`config.mk`:
```
export PLATFORM = ihp-sg13g2
export DESIGN_NAME = rng_arbiter
export DESIGN_NICKNAME = d
export VERILOG_FILES = /design/src/rtl/rollo_pkg.sv /design/src/rtl/rr_pick.sv /design/src/rtl/rng_arbiter.sv
export SDC_FILE = /design/constraint.sdc
export NUM_CORES = 1
export LEC_CHECK = 0
export ABC_AREA = 1
export BUFFER_PORTS_ARGS = -buffer_cell sg13g2_buf_4
export CORE_MARGIN = 25
export CORE_UTILIZATION = 24
export DETAILED_ROUTE_END_ITERATION = 6
export HOLD_SLACK_MARGIN = 0.06
export PLACE_DENSITY = 0.42
export SYNTH_ARGS = -nofsm -noshare
export SYNTH_HDL_FRONTEND = slang
export SYNTH_SLANG_ARGS = --single-unit
```
`constraint.sdc`:
```
create_clock -name clk -period 2.57 [get_ports clk]
set_input_delay 0.514 -clock clk [delete_from_list [all_inputs] [get_ports clk]]
set_output_delay 0.514 -clock clk [all_outputs]
set_load 0.1 [all_outputs]
```
`src/rtl/rollo_pkg.sv`:
```
// Purpose: shared constants, FSM state type and owner encoding for the RNG arbiter.
// Latency: none (declarations only).
// Backpressure: none (declarations only).
package rollo_pkg;

    localparam int RNG_W = 96;

    typedef enum logic [1:0] {
        IDLE    = 2'd0,
        WAIT    = 2'd1,
        DELIVER = 2'd2
    } arb_state_t;

    // Owner codes 0..nreq-1 name a requester; code nreq marks a buffer fill.
    function automatic int owner_buf(input int nreq);
        return nreq;
    endfunction

    function automatic int owner_w(input int nreq);
        return $clog2(nreq + 1);
    endfunction

endpackage

```
`src/rtl/rr_pick.sv`:
```
// Purpose: round-robin priority encoder; picks first pending index after last_grant, with wrap.
// Latency: combinational.
// Backpressure: none; ports pending/last_grant in, grant_idx/grant_vld out.
module rr_pick #(
    parameter int NREQ = 3,
    parameter int IW   = $clog2(NREQ)
) (
    input  logic [NREQ-1:0] pending,
    input  logic [IW-1:0]   last_grant,
    output logic [IW-1:0]   grant_idx,
    output logic            grant_vld
);

    logic [IW-1:0] idx;

    always_comb begin
        grant_idx = '0;
        grant_vld = 1'b0;
        idx       = '0;
        // Scan farthest-first so the nearest pending index after last_grant
        // overwrites any earlier match; last_grant itself has lowest priority.
        for (int k = NREQ; k >= 1; k--) begin
            idx = IW'((int'(last_grant) + k) % NREQ);
            if (pending[idx]) begin
                grant_idx = idx;
                grant_vld = 1'b1;
            end
        end
    end

endmodule

```
`src/rtl/rng_arbiter.sv`:
```
// Purpose: shares one RNG core among NREQ requesters, round-robin, with a one-word prefetch buffer.
// Latency: buffer hit req_start->req_finish 2 cycles; miss 2 cycles plus RNG latency.
// Backpressure: none; one pending request per requester, repeat pulses while pending are absorbed.
// Ports: req_start/req_finish/req_data to requesters, rng_start/rng_finish/rng_data to the RNG,
//        prefetch_en enables idle refills, busy flags pending work or a non-idle FSM.
module rng_arbiter
    import rollo_pkg::*;
#(
    parameter int NREQ = 3,
    parameter int RW   = RNG_W
) (
    input  logic            clk,
    input  logic            rst_b,
    input  logic [NREQ-1:0] req_start,
    output logic [NREQ-1:0] req_finish,
    output logic [RW-1:0]   req_data,
    output logic            rng_start,
    input  logic            rng_finish,
    input  logic [RW-1:0]   rng_data,
    input  logic            prefetch_en,
    output logic            busy
);

    localparam int            IW      = $clog2(NREQ);
    localparam int            OW      = owner_w(NREQ);
    localparam logic [OW-1:0] OWN_BUF = OW'(owner_buf(NREQ));

    arb_state_t      state, state_nxt;
    logic [NREQ-1:0] pending, pending_nxt;
    logic [IW-1:0]   last_grant, last_grant_nxt;
    logic [IW-1:0]   gnt, gnt_nxt;
    logic [OW-1:0]   owner, owner_nxt;
    logic            buf_valid, buf_valid_nxt;
    logic [RW-1:0]   buf_data, buf_data_nxt;
    logic            src_buf, src_buf_nxt;
    logic [NREQ-1:0] req_finish_nxt;
    logic [RW-1:0]   req_data_nxt;
    logic            rng_start_nxt;
    logic            busy_nxt;

    logic [NREQ-1:0] pend_eff, pend_after;
    logic [NREQ-1:0] pick_pend;
    logic [IW-1:0]   pick_last;
    logic [IW-1:0]   pick_idx;
    logic            pick_vld;

    // Same-cycle requests count, so a miss can launch rng_start on the next edge.
    assign pend_eff   = pending | req_start;
    // Pending as it will be after the DELIVER cycle; a re-request of gnt survives.
    assign pend_after = (pending & ~(NREQ'(1) << gnt)) | req_start;

    // A buffer hit grants from registered pending only, which gives the
    // two-cycle hit latency. DELIVER looks ahead with the updated last_grant
    // so the next RNG request (or refill) issues without an idle cycle.
    always_comb begin
        pick_pend = buf_valid ? pending : pend_eff;
        pick_last = last_grant;
        if (state == DELIVER) begin
            pick_pend = pend_after;
            pick_last = gnt;
        end
    end

    rr_pick #(.NREQ(NREQ), .IW(IW)) u_pick (
        .pending    (pick_pend),
        .last_grant (pick_last),
        .grant_idx  (pick_idx),
        .grant_vld  (pick_vld)
    );

    always_comb begin
        state_nxt      = state;
        pending_nxt    = pend_eff;
        last_grant_nxt = last_grant;
        gnt_nxt        = gnt;
        owner_nxt      = owner;
        buf_valid_nxt  = buf_valid;
        buf_data_nxt   = buf_data;
        src_buf_nxt    = src_buf;
        req_finish_nxt = '0;
        req_data_nxt   = req_data;
        rng_start_nxt  = 1'b0;

        case (state)
            IDLE: begin
                if (buf_valid) begin
                    if (pick_vld) begin
                        gnt_nxt        = pick_idx;
                        src_buf_nxt    = 1'b1;
                        req_finish_nxt = NREQ'(1) << pick_idx;
                        req_data_nxt   = buf_data;
                        state_nxt      = DELIVER;
                    end
                end else if (pick_vld) begin
                    rng_start_nxt = 1'b1;
                    owner_nxt     = OW'(pick_idx);
                    state_nxt     = WAIT;
                end else if (prefetch_en) begin
                    rng_start_nxt = 1'b1;
                    owner_nxt     = OWN_BUF;
                    state_nxt     = WAIT;
                end
            end
            WAIT: begin
                if (rng_finish) begin
                    if (owner == OWN_BUF) begin
                        buf_data_nxt  = rng_data;
                        buf_valid_nxt = 1'b1;
                        state_nxt     = IDLE;
                    end else begin
                        gnt_nxt        = IW'(owner);
                        src_buf_nxt    = 1'b0;
                        req_finish_nxt = NREQ'(1) << IW'(owner);
                        req_data_nxt   = rng_data;
                        state_nxt      = DELIVER;
                    end
                end
            end
            DELIVER: begin
                pending_nxt    = pend_after;
                last_grant_nxt = gnt;
                // The buffer is always empty once DELIVER ends: a hit consumed
                // it, and a miss only happens while it is empty.
                buf_valid_nxt  = 1'b0;
                state_nxt      = IDLE;
                if (pick_vld) begin
                    rng_start_nxt = 1'b1;
                    owner_nxt     = OW'(pick_idx);
                    state_nxt     = WAIT;
                end else if (prefetch_en) begin
                    rng_start_nxt = 1'b1;
                    owner_nxt     = OWN_BUF;
                    state_nxt     = WAIT;
                end
            end
            default: state_nxt = IDLE;
        endcase

        busy_nxt = (pending_nxt != '0) || (state_nxt != IDLE);
    end

    always_ff @(posedge clk) begin
        if (rst_b) begin
            state      <= IDLE;
            pending    <= '0;
            last_grant <= IW'(NREQ - 1);
            gnt        <= '0;
            owner      <= '0;
            buf_valid  <= 1'b0;
            buf_data   <= '0;
            src_buf    <= 1'b0;
            req_finish <= '0;
            req_data   <= '0;
            rng_start  <= 1'b0;
            busy       <= 1'b0;
        end else begin
            state      <= state_nxt;
            pending    <= pending_nxt;
            last_grant <= last_grant_nxt;
            gnt        <= gnt_nxt;
            owner      <= owner_nxt;
            buf_valid  <= buf_valid_nxt;
            buf_data   <= buf_data_nxt;
            src_buf    <= src_buf_nxt;
            req_finish <= req_finish_nxt;
            req_data   <= req_data_nxt;
            rng_start  <= rng_start_nxt;
            busy       <= busy_nxt;
        end
    end

endmodule

```
==> impl_metrics.env, run 1 <==
export IMPL_status="completed"
export IMPL_worstSkewPairLatency_ps=260
export IMPL_io_pins=204
export IMPL_grt_max_degree=9
export IMPL_vdd_ir_drop_max_uv=3997
export IMPL_detail_route_wl_per_cell_um=24.81
export IMPL_dp_hpwl_um=36310
export IMPL_drt_antenna_violating_nets=0
export IMPL_synth_avg_cell_area_sq_um=14.81
export IMPL_grt_pass1_wl_um=68420
export IMPL_max_slew_margin_rel_pct=85.70
export IMPL_antenna_cells=0
export IMPL_cp_slowest_cell="dfrbpq_1"
export IMPL_path_class="flop to flop"
export IMPL_setup_violations_final=0
export IMPL_place_congestion=0.5205
export IMPL_drtIter0Drc=258
export IMPL_synth_area_leaders="dfrbpq_1, nor2_1, a21oi_1"
export IMPL_yosysMostFrequentCell="nor2_1"
export IMPL_overflow=0
export IMPL_drt_total_wl_um=44950
export IMPL_synthFlopType="dfrbpq_1"
export IMPL_power_per_cell_area_mw_per_mm2=353.6
export IMPL_p_leak_uw=3.473
export IMPL_path_buf_inv=2
export IMPL_via_per_inst=4.942
export IMPL_r2r_setup_slack_ps=530
export IMPL_first_pass_iters=4
export IMPL_die_x_um=334.1
export IMPL_cts_htree_levels=2
export IMPL_slew_violations=0
export IMPL_syn_area_sq_mm=0.01937
export IMPL_hp_class="flop to flop"
export IMPL_taps=0
export IMPL_design_area_sq_mm=0.02552
export IMPL_ys_types=23
export IMPL_ctsRootBufferMaster="buf_16"
export IMPL_coreArea_sq_mm=0.07922
export IMPL_cts_repair_resized=0
export IMPL_cts_inserted_buffers=32
export IMPL_start_kind="flop"
export IMPL_rows=74
export IMPL_drc=0
export IMPL_ys_seq_area_share_pct=52.87
export IMPL_tightestPinTransition_ps=358.5
export IMPL_cp_end_kind="flop"
export IMPL_yosysTopAreaCell="dfrbpq_1"
export IMPL_start_util_pct=24.45
export IMPL_grt_usage_pct=5.303
export IMPL_hold_violations=0
export IMPL_areaGrowthSynthToFinish_pct=31.79
export IMPL_rsz0062_at_grt="false"
export IMPL_tns_ps=0
export IMPL_min_period_over_period_pct=79.43
export IMPL_vias=8954
export IMPL_clkTransAtPathRegs_ps=30
export IMPL_cts_sinks=209
export IMPL_synth_seq_cells=209
export IMPL_crit_family="simple AND/OR/NAND/NOR gates"
export IMPL_path_max_fanout=8
export IMPL_fmax_mhz=489.9
export IMPL_cts_path_max_buffers=3
export IMPL_cap_violations=0
export IMPL_numPortBuffers=203
export IMPL_postCtsSetupBuffers=0
export IMPL_fin_skew_ps=6.067
export IMPL_yosys_warnings=1
export IMPL_path_cells="nand2_2 -> nand2_1 -> nand2_2 -> nor2_1 -> nor2_2 -> nand2b_2 -> nand2_2 -> nor2_2 -> nand3_1 -> nand2_2 -> buf_1 -> buf_1 -> nand2b_2 -> nand2_1 -> nor2_1"
export IMPL_die_h_um=334.1
export IMPL_synth_top_cell_area_share_pct=52.87
export IMPL_die_area_sq_mm=0.1116
export IMPL_antenna_found_initial=0
export IMPL_drv_fanout=0
export IMPL_arrival_ps=2180
export IMPL_final_min_clock_period_ps=2041
export IMPL_placed_cell_area_sq_mm=0.02397
export IMPL_cts_tree="done"
export IMPL_synth_commonest_cells="nor2_1, dfrbpq_1, a21oi_1"
export IMPL_slowest_delay_ps=260
export IMPL_synthCells=1308
export IMPL_holdBufCountCts=0
export IMPL_grt_pass1_vias=9582
export IMPL_drive_above_1_share_pct=15.67
export IMPL_fin_nets=1914
export IMPL_crit_top_cell="nand2_2"
export IMPL_cp_data_required_time_ps=2710
==> kinds of logic (layout without fill, tap and decap cells) <==
logic type | count (synthesis) | count (layout) | synth area share, %
other | 1 | 209 | 0.03747
AOI/OAI and AO/OA | 296 | 296 | 13.89
and+or+nand+nor | 591 | 591 | 24.50
buffers and inverters | 211 | 507 | 8.703
DFF | 209 | 209 | 52.87
==> worst paths after layout <==
| check | start | to | cells past startpoint |
|---|---|---|---|
| hold / removal | buf_data[90]$_SDFFE_PP0P_ | buf_data[90]$_SDFFE_PP0P_ | 2 |
| setup reg to reg | state[1]$_SDFF_PP0_ | req_data[79]$_SDFFE_PP0P_ | 15 |
| setup / recovery | state[1]$_SDFF_PP0_ | req_data[79]$_SDFFE_PP0P_ | 15 |
| hold reg to reg | buf_data[90]$_SDFFE_PP0P_ | buf_data[90]$_SDFFE_PP0P_ | 2 |
==> layer usage <==
layer | wire, um | up-vias | global-route usage (%)
Metal4 | 103 | 0 | 0
Metal2 | 22930 | 3810 | 11.89
Metal3 | 21910 | 22 | 9.516
Metal5 | 0 | - | 0
Metal1 | - | 5122 | -
==> flip-flops by register name, summed over array words and instances, names as in the netlist <==
register,cells
buf_data,96
buf_valid,1
busy,1
gnt,2
last_grant,2
owner,2
pending,3
req_data,96
req_finish,3
rng_start,1
state,2
==> area by class of cell <==
type | count | area (sq um)
clock inverter | 1 | 5.443
multi-input combinational | 887 | 7439
inverter | 117 | 647.7
tie | 209 | 1517
clock buffer | 34 | 1542
sequential | 209 | 10240
timing repair buffer | 355 | 4133
fill | 5350 | 53690
==> metrics by stage <==
| stage | util, % | hold slack (ps) | total power, uW | setup slack, ps | cells |
|---|---|---|---|---|---|
| after floorplan | - | 269.3 | 5687 | 918.9 | 1516 |
| after global placement | 30.26 | 278.3 | 6121 | 234.2 | 1777 |
| after detailed placement | 30.26 | 281.7 | 6120 | 216.2 | 1777 |
| after CTS | 32.21 | 290.2 | 9134 | 209.4 | 1812 |
| after global routing | 32.22 | 299.9 | 9374 | 240.3 | 1812 |
| final | 32.22 | 286.4 | 9025 | 528.6 | 1812 |
==> tightest hold or removal path, stage by stage, from the launching register on <==
cell,delay (ps)
dfrbpq_1,160
inv_1,40
a21oi_1,50
==> report_power, final <==
part / internal (uW) / switching (uW) / total, uW
clock network: 1930 / 1040 / 2960
registers: 4630 / 59.0 / 4690
logic: 446 / 928 / 1370
total: 7000 / 2020 / 9020
==> layout by cell type (no fill, tap or decap) <==
master and n:
a21oi_1 199, buf_4 206, nand2b_1 47, buf_8 3, buf_16 34, inv_2 3, inv_1 114, nor2_1 264
o21ai_1 96, nand2_1 135, inv_4 1, nand2_2 9, nor2b_1 57, nand2b_2 14, a221oi_1 1, nand3_1 53
nor2_2 7, buf_1 139, nand4_1 3, tiehi 209, buf_2 7, nor3_1 2, dfrbpq_1 209
(Power assumes the default switching activity.)
==> run 2, diff against run 1 <==
==> constraint.sdc (replaced) <==
create_clock -name clk -period 2.1 [get_ports clk]
set_input_delay 0.42 -clock clk [delete_from_list [all_inputs] [get_ports clk]]
set_output_delay 0.42 -clock clk [all_outputs]
set_load 0.1 [all_outputs]
==> impl_metrics.env, run 2 (synthesized netlist as in run 1, its figures left out) <==
export IMPL_grt_usage_pct=5.349
export IMPL_start_kind="flop"
export IMPL_start_util_pct=24.45
export IMPL_hp_class="flop to flop"
export IMPL_cp_data_required_time_ps=2250
export IMPL_clkTransAtPathRegs_ps=30
export IMPL_drive_above_1_share_pct=15.85
export IMPL_slew_violations=0
export IMPL_overflow=0
export IMPL_die_h_um=334.1
export IMPL_antenna_found_initial=0
export IMPL_via_per_inst=4.945
export IMPL_design_area_sq_mm=0.02563
export IMPL_first_pass_iters=4
export IMPL_top_regs="buf_data: 96 flops, req_data: 96 flops"
export IMPL_cts_sinks=209
export IMPL_cts_htree_levels=2
export IMPL_vias=9014
export IMPL_coreArea_sq_mm=0.07922
export IMPL_path_max_fanout=7
export IMPL_detail_route_wl_per_cell_um=24.72
export IMPL_taps=0
export IMPL_drv_fanout=0
export IMPL_rsz0062_at_grt="false"
export IMPL_layout_common_cells="nor2_1, dfrbpq_1, tiehi"
export IMPL_placed_cell_area_sq_mm=0.02406
export IMPL_dp_hpwl_um=36580
export IMPL_max_slew_margin_rel_pct=87.86
export IMPL_tightestPinTransition_ps=304.5
export IMPL_cts_inserted_buffers=32
export IMPL_power_per_cell_area_mw_per_mm2=431.9
export IMPL_worstSkewPairLatency_ps=260
export IMPL_cp_end_kind="flop"
export IMPL_pre_cts_ws_ps=-22.67
export IMPL_drt_total_wl_um=45070
export IMPL_drt_antenna_violating_nets=0
export IMPL_crit_family="simple AND/OR/NAND/NOR gates"
export IMPL_numPortBuffers=203
export IMPL_grt_max_degree=9
export IMPL_status="completed"
export IMPL_hold_violations=0
export IMPL_die_x_um=334.1
export IMPL_power_uw=11070
export IMPL_path_buf_inv=4
export IMPL_io_pins=204
export IMPL_min_period_over_period_pct=88.61
export IMPL_final_util_pct=32.36
export IMPL_antenna_cells=0
export IMPL_die_area_sq_mm=0.1116
export IMPL_holdBufCountCts=0
export IMPL_grt_pass1_wl_um=68930
export IMPL_p_leak_uw=3.457
export IMPL_drc=0
export IMPL_fin_nets=1925
export IMPL_cts_path_max_buffers=3
export IMPL_areaGrowthSynthToFinish_pct=32.35
export IMPL_cap_violations=0
export IMPL_path_class="flop to flop"
export IMPL_final_min_clock_period_ps=1861
export IMPL_drtIter0Drc=366
export IMPL_cts_tree="done"
export IMPL_place_congestion=0.5201
export IMPL_crit_top_cell="nand2_1"
export IMPL_cp_slowest_cell="dfrbpq_1"
export IMPL_setup_violations_final=0
export IMPL_slowest_delay_ps=220
export IMPL_fin_skew_ps=5.412
export IMPL_rows=74
export IMPL_path_cells="inv_2 -> nand2_2 -> nand2_1 -> nand2_2 -> nor2_1 -> nor2_2 -> nand2_1 -> nand2_1 -> nor2_2 -> nand3_1 -> buf_4 -> nand2_2 -> buf_2 -> buf_1 -> nand2b_1 -> nand2_1 -> nor2_1"
export IMPL_arrival_ps=2010
export IMPL_ctsRootBufferMaster="buf_16"
export IMPL_vdd_ir_drop_max_uv=8686
export IMPL_grt_pass1_vias=9744
export IMPL_final_common_cell="nor2_1"
export IMPL_fmax_mhz=537.4
export IMPL_worst_slack_ps=239.2
[run 2: cell types whose count changed in the layout (fill, tap and decap cells not counted), sizes merged]
cell,before,now
buf,389,400
[run 2: timing repair]
action                     in CTS  in global routing
gates resized for setup         0                  3
setup buffers                   0                  2
setup endpoints to repair       0                 99
[run 2: path summary, 6_finish.rpt]
check	start	endpoint	slack, ps	depth (start not counted)
setup reg to reg	state[0]$_SDFF_PP0_	req_data[52]$_SDFFE_PP0P_	240	17
hold / removal	buf_data[9]$_SDFFE_PP0P_	buf_data[9]$_SDFFE_PP0P_	290	2
hold reg to reg	buf_data[9]$_SDFFE_PP0P_	buf_data[9]$_SDFFE_PP0P_	290	2
setup / recovery	state[0]$_SDFF_PP0_	req_data[52]$_SDFFE_PP0P_	240	17
[run 2: worst min-delay path: cells and delay by family (launching register included)]
family / cells / cell delay, ps
flops: 1 / 160
compound gates: 1 / 50
buf+inv: 1 / 40
[run 2: layout make-up]
cell class                      instances  area [sq um]
Clock buffer                           34          1542
Clock inverter                          1         5.443
Fill cell                            5388         53580
Inverter                              117         647.7
Multi-Input combinational cell        887          7439
Sequential cell                       209         10240
Tie cell                              209          1517
Timing Repair Buffer                  366          4242
[run 2: metal layers]
layer | wire [um] | track usage (%) | share of wire (%)
Metal4 | 246 | 0.01898 | 0.55
Metal2 | 23240 | 12.28 | 52
Metal5 | 0 | 0 | 0
Metal3 | 21590 | 9.359 | 48
[run 2: power breakdown]
| group | switching (uW) | total, uW | internal [uW] |
|---|---|---|---|
| sequential | 71.5 | 5730 | 5660 |
| clock | 1280 | 3640 | 2360 |
| combinational | 1140 | 1700 | 556 |
[run 2: through the flow]
stage	hold slack, ps	TNS [ps]	instances
3_5_place_dp	282.0	-58.33	1787
3_3_place_gp	278.2	0	1787
2_1_floorplan	269.3	0	1516
4_1_cts	265.5	0	1822
6_report	286.6	0	1823
5_1_grt	268.7	0	1823
==> run 3, diff against run 2 <==
--- a/config.mk
+++ b/config.mk
@@ -5,13 +5,14 @@
 export SDC_FILE = /design/constraint.sdc
 export NUM_CORES = 1
 export LEC_CHECK = 0
-export ABC_AREA = 1
 export BUFFER_PORTS_ARGS = -buffer_cell sg13g2_buf_4
+export CELL_PAD_IN_SITES_DETAIL_PLACEMENT = 0
+export CELL_PAD_IN_SITES_GLOBAL_PLACEMENT = 1
 export CORE_MARGIN = 25
 export CORE_UTILIZATION = 24
 export DETAILED_ROUTE_END_ITERATION = 6
 export HOLD_SLACK_MARGIN = 0.06
-export PLACE_DENSITY = 0.42
+export PLACE_DENSITY = 0.5
 export SYNTH_ARGS = -nofsm -noshare
 export SYNTH_HDL_FRONTEND = slang
 export SYNTH_SLANG_ARGS = --single-unit
==> impl_metrics.env, run 3 <==
export IMPL_vdd_ir_drop_max_uv=15550
export IMPL_detail_route_wl_per_cell_um=31.06
export IMPL_dr_wl_metal3_um=22370
export IMPL_layout_common_cells="buf_4, dfrbpq_1, tiehi"
export IMPL_tns_ps=0
export IMPL_final_min_clock_period_ps=1822
export IMPL_fin_nets=1716
export IMPL_final_util_pct=32.69
export IMPL_numPortBuffers=203
export IMPL_wl_metal4_um=133
export IMPL_drt_total_wl_um=50130
export IMPL_syn_area_sq_mm=0.01861
export IMPL_clkTransAtPathRegs_ps=30
export IMPL_synth_top_cell_area_share_pct=55.03
export IMPL_taps=0
export IMPL_rows=73
export IMPL_synth_commonest_cells="dfrbpq_1, nor3_1, nand2_1"
export IMPL_coreArea_sq_mm=0.07669
export IMPL_worstSkewPairLatency_ps=250
export IMPL_synthFlopType="dfrbpq_1"
export IMPL_place_congestion=0.5199
export IMPL_antenna_cells=0
export IMPL_hp_class="flop to flop"
export IMPL_yosys_warnings=1
export IMPL_max_slew_margin_rel_pct=84.27
export IMPL_yosysMostFrequentCell="dfrbpq_1"
export IMPL_power_per_cell_area_mw_per_mm2=422.7
export IMPL_final_common_cell="buf_4"
export IMPL_path_max_fanout=8
export IMPL_grt_pass1_wl_um=74480
export IMPL_dp_hpwl_um=40490
export IMPL_fin_skew_ps=6.381
export IMPL_drv_fanout=0
export IMPL_hold_violations=0
export IMPL_path_class="flop to flop"
export IMPL_die_x_um=328.4
export IMPL_first_pass_iters=4
export IMPL_synth_avg_cell_area_sq_um=16.98
export IMPL_ctsRootBufferMaster="buf_16"
export IMPL_tightestPinTransition_ps=394.3
export IMPL_cts_sinks=209
export IMPL_fmax_mhz=548.9
export IMPL_finalNonFillerCells=1614
export IMPL_die_area_sq_mm=0.1079
export IMPL_via_per_inst=5.554
export IMPL_cp_end_kind="flop"
export IMPL_synth_area_leaders="dfrbpq_1, nor3_1, a221oi_1"
export IMPL_drt_antenna_violating_nets=0
export IMPL_drive_above_1_share_pct=17.53
export IMPL_ys_seq_area_share_pct=55.03
export IMPL_antenna_found_initial=0
export IMPL_setup_violations_final=0
export IMPL_overflow=0
export IMPL_yosysTopAreaCell="dfrbpq_1"
export IMPL_die_h_um=328.4
export IMPL_slew_violations=0
export IMPL_ys_types=31
export IMPL_cts_tree="done"
export IMPL_arrival_ps=1930
export IMPL_io_pins=204
export IMPL_start_util_pct=24.26
export IMPL_status="completed"
export IMPL_wl_metal2_um=27630
export IMPL_top_regs="buf_data: 96 flops, req_data: 96 flops"
export IMPL_dp_cells=1579
export IMPL_synthCells=1096
export IMPL_cts_inserted_buffers=32
export IMPL_grt_pass1_vias=9933
export IMPL_grt_max_degree=9
export IMPL_cap_violations=0
export IMPL_min_period_over_period_pct=86.76
export IMPL_rsz0062_at_grt="false"
export IMPL_cts_htree_levels=2
export IMPL_start_kind="flop"
export IMPL_grt_usage_pct=5.997
export IMPL_areaGrowthSynthToFinish_pct=34.75
export IMPL_cts_path_max_buffers=3
export IMPL_drc=0
export IMPL_drtIter0Drc=380
export IMPL_nFillCells=5080
export IMPL_synth_seq_cells=209
export IMPL_p_leak_uw=3.359
export IMPL_cp_data_required_time_ps=2210
export IMPL_vias=8964
[run 3: changes by cell type in the layout (fill, tap and decap cells not counted), sizes merged, moves of 57 or more]
cell | previous run | this run
o21ai | 96 | 3
a221oi | 1 | 101
inv | 118 | 6
nor2 | 271 | 13
nand2b | 61 | 4
a21oi | 199 | 107
nor3 | 2 | 206
and2 | 0 | 99
[run 3: path summary, 6_finish.rpt]
kind	depth (start not counted)	from	slack (ps)	endpoint
hold reg to reg	2	buf_data[55]$_SDFFE_PP0P_	290	buf_data[55]$_SDFFE_PP0P_
setup / recovery	8	state[0]$_SDFF_PP0_	280	req_data[62]$_SDFFE_PP0P_
hold / removal	2	buf_data[55]$_SDFFE_PP0P_	290	buf_data[55]$_SDFFE_PP0P_
setup reg to reg	8	state[0]$_SDFF_PP0_	280	req_data[62]$_SDFFE_PP0P_
[run 3: through the flow]
stage	total power (uW)	hold slack, ps	instance area, sq um	worst slack [ps]
6_report	10600	291.9	25070	278.1
5_1_grt	10930	296.1	25070	48.86
4_1_cts	10690	294.4	25070	126.4
3_5_place_dp	7051	287.5	23520	64.26
3_3_place_gp	7058	282.8	23520	104.7
2_1_floorplan	6544	276.6	20120	695.2
[run 3: per-layer routing]
layer,share of wire [%],vias to the layer above,global-route usage (%)
Metal5,0,-,0
Metal4,0.27,0,0
Metal3,45,30,9.905
Metal1,-,4889,-
Metal2,55,4045,14.52
[run 3: final cells by class]
class / count / area, sq um / area share, %
clock buffer: 34 / 1542 / 6.151
clock inverter: 1 / 5.443 / 0.02171
inverter: 5 / 27.22 / 0.1085
multi-input combinational: 762 / 7243 / 28.89
sequential: 209 / 10240 / 40.84
tie: 209 / 1517 / 6.050
timing repair buffer: 394 / 4500 / 17.95
[run 3: timing repair]
item | in CTS | in global routing
resized for setup | 0 | 1
hold buffers | 0 | 0
endpoints found under the hold margin | 0 | 0
endpoints found under the setup margin | 0 | 1
setup buffers | 0 | 0
[run 3: kinds of logic (layout without fill, tap and decap cells)]
group | count (synthesis) | in the layout | share of synthesized area (%)
AOI/OAI and AO/OA | 218 | 218 | 13.78
and+or+nand+nor | 541 | 541 | 24.87
muxes | 2 | 2 | 0.1950
DFF | 209 | 209 | 55.03
buffers and inverters | 124 | 434 | 6.017
xor gates and xnor gates | 1 | 1 | 0.07801
other | 1 | 209 | 0.03901
[run 3: power breakdown]
group          internal [uW]  switching [uW]
Combinational            414             903
Clock                   2360            1250
Sequential              5600            74.2
[run 3: critical path: stages, from the launching register on]
cell      delay [ps]
dfrbpq_1         250
nor2b_1          210
buf_1            230
buf_1            200
buf_1            180
buf_1            220
buf_1            180
a221oi_1         120
nor3_1           100
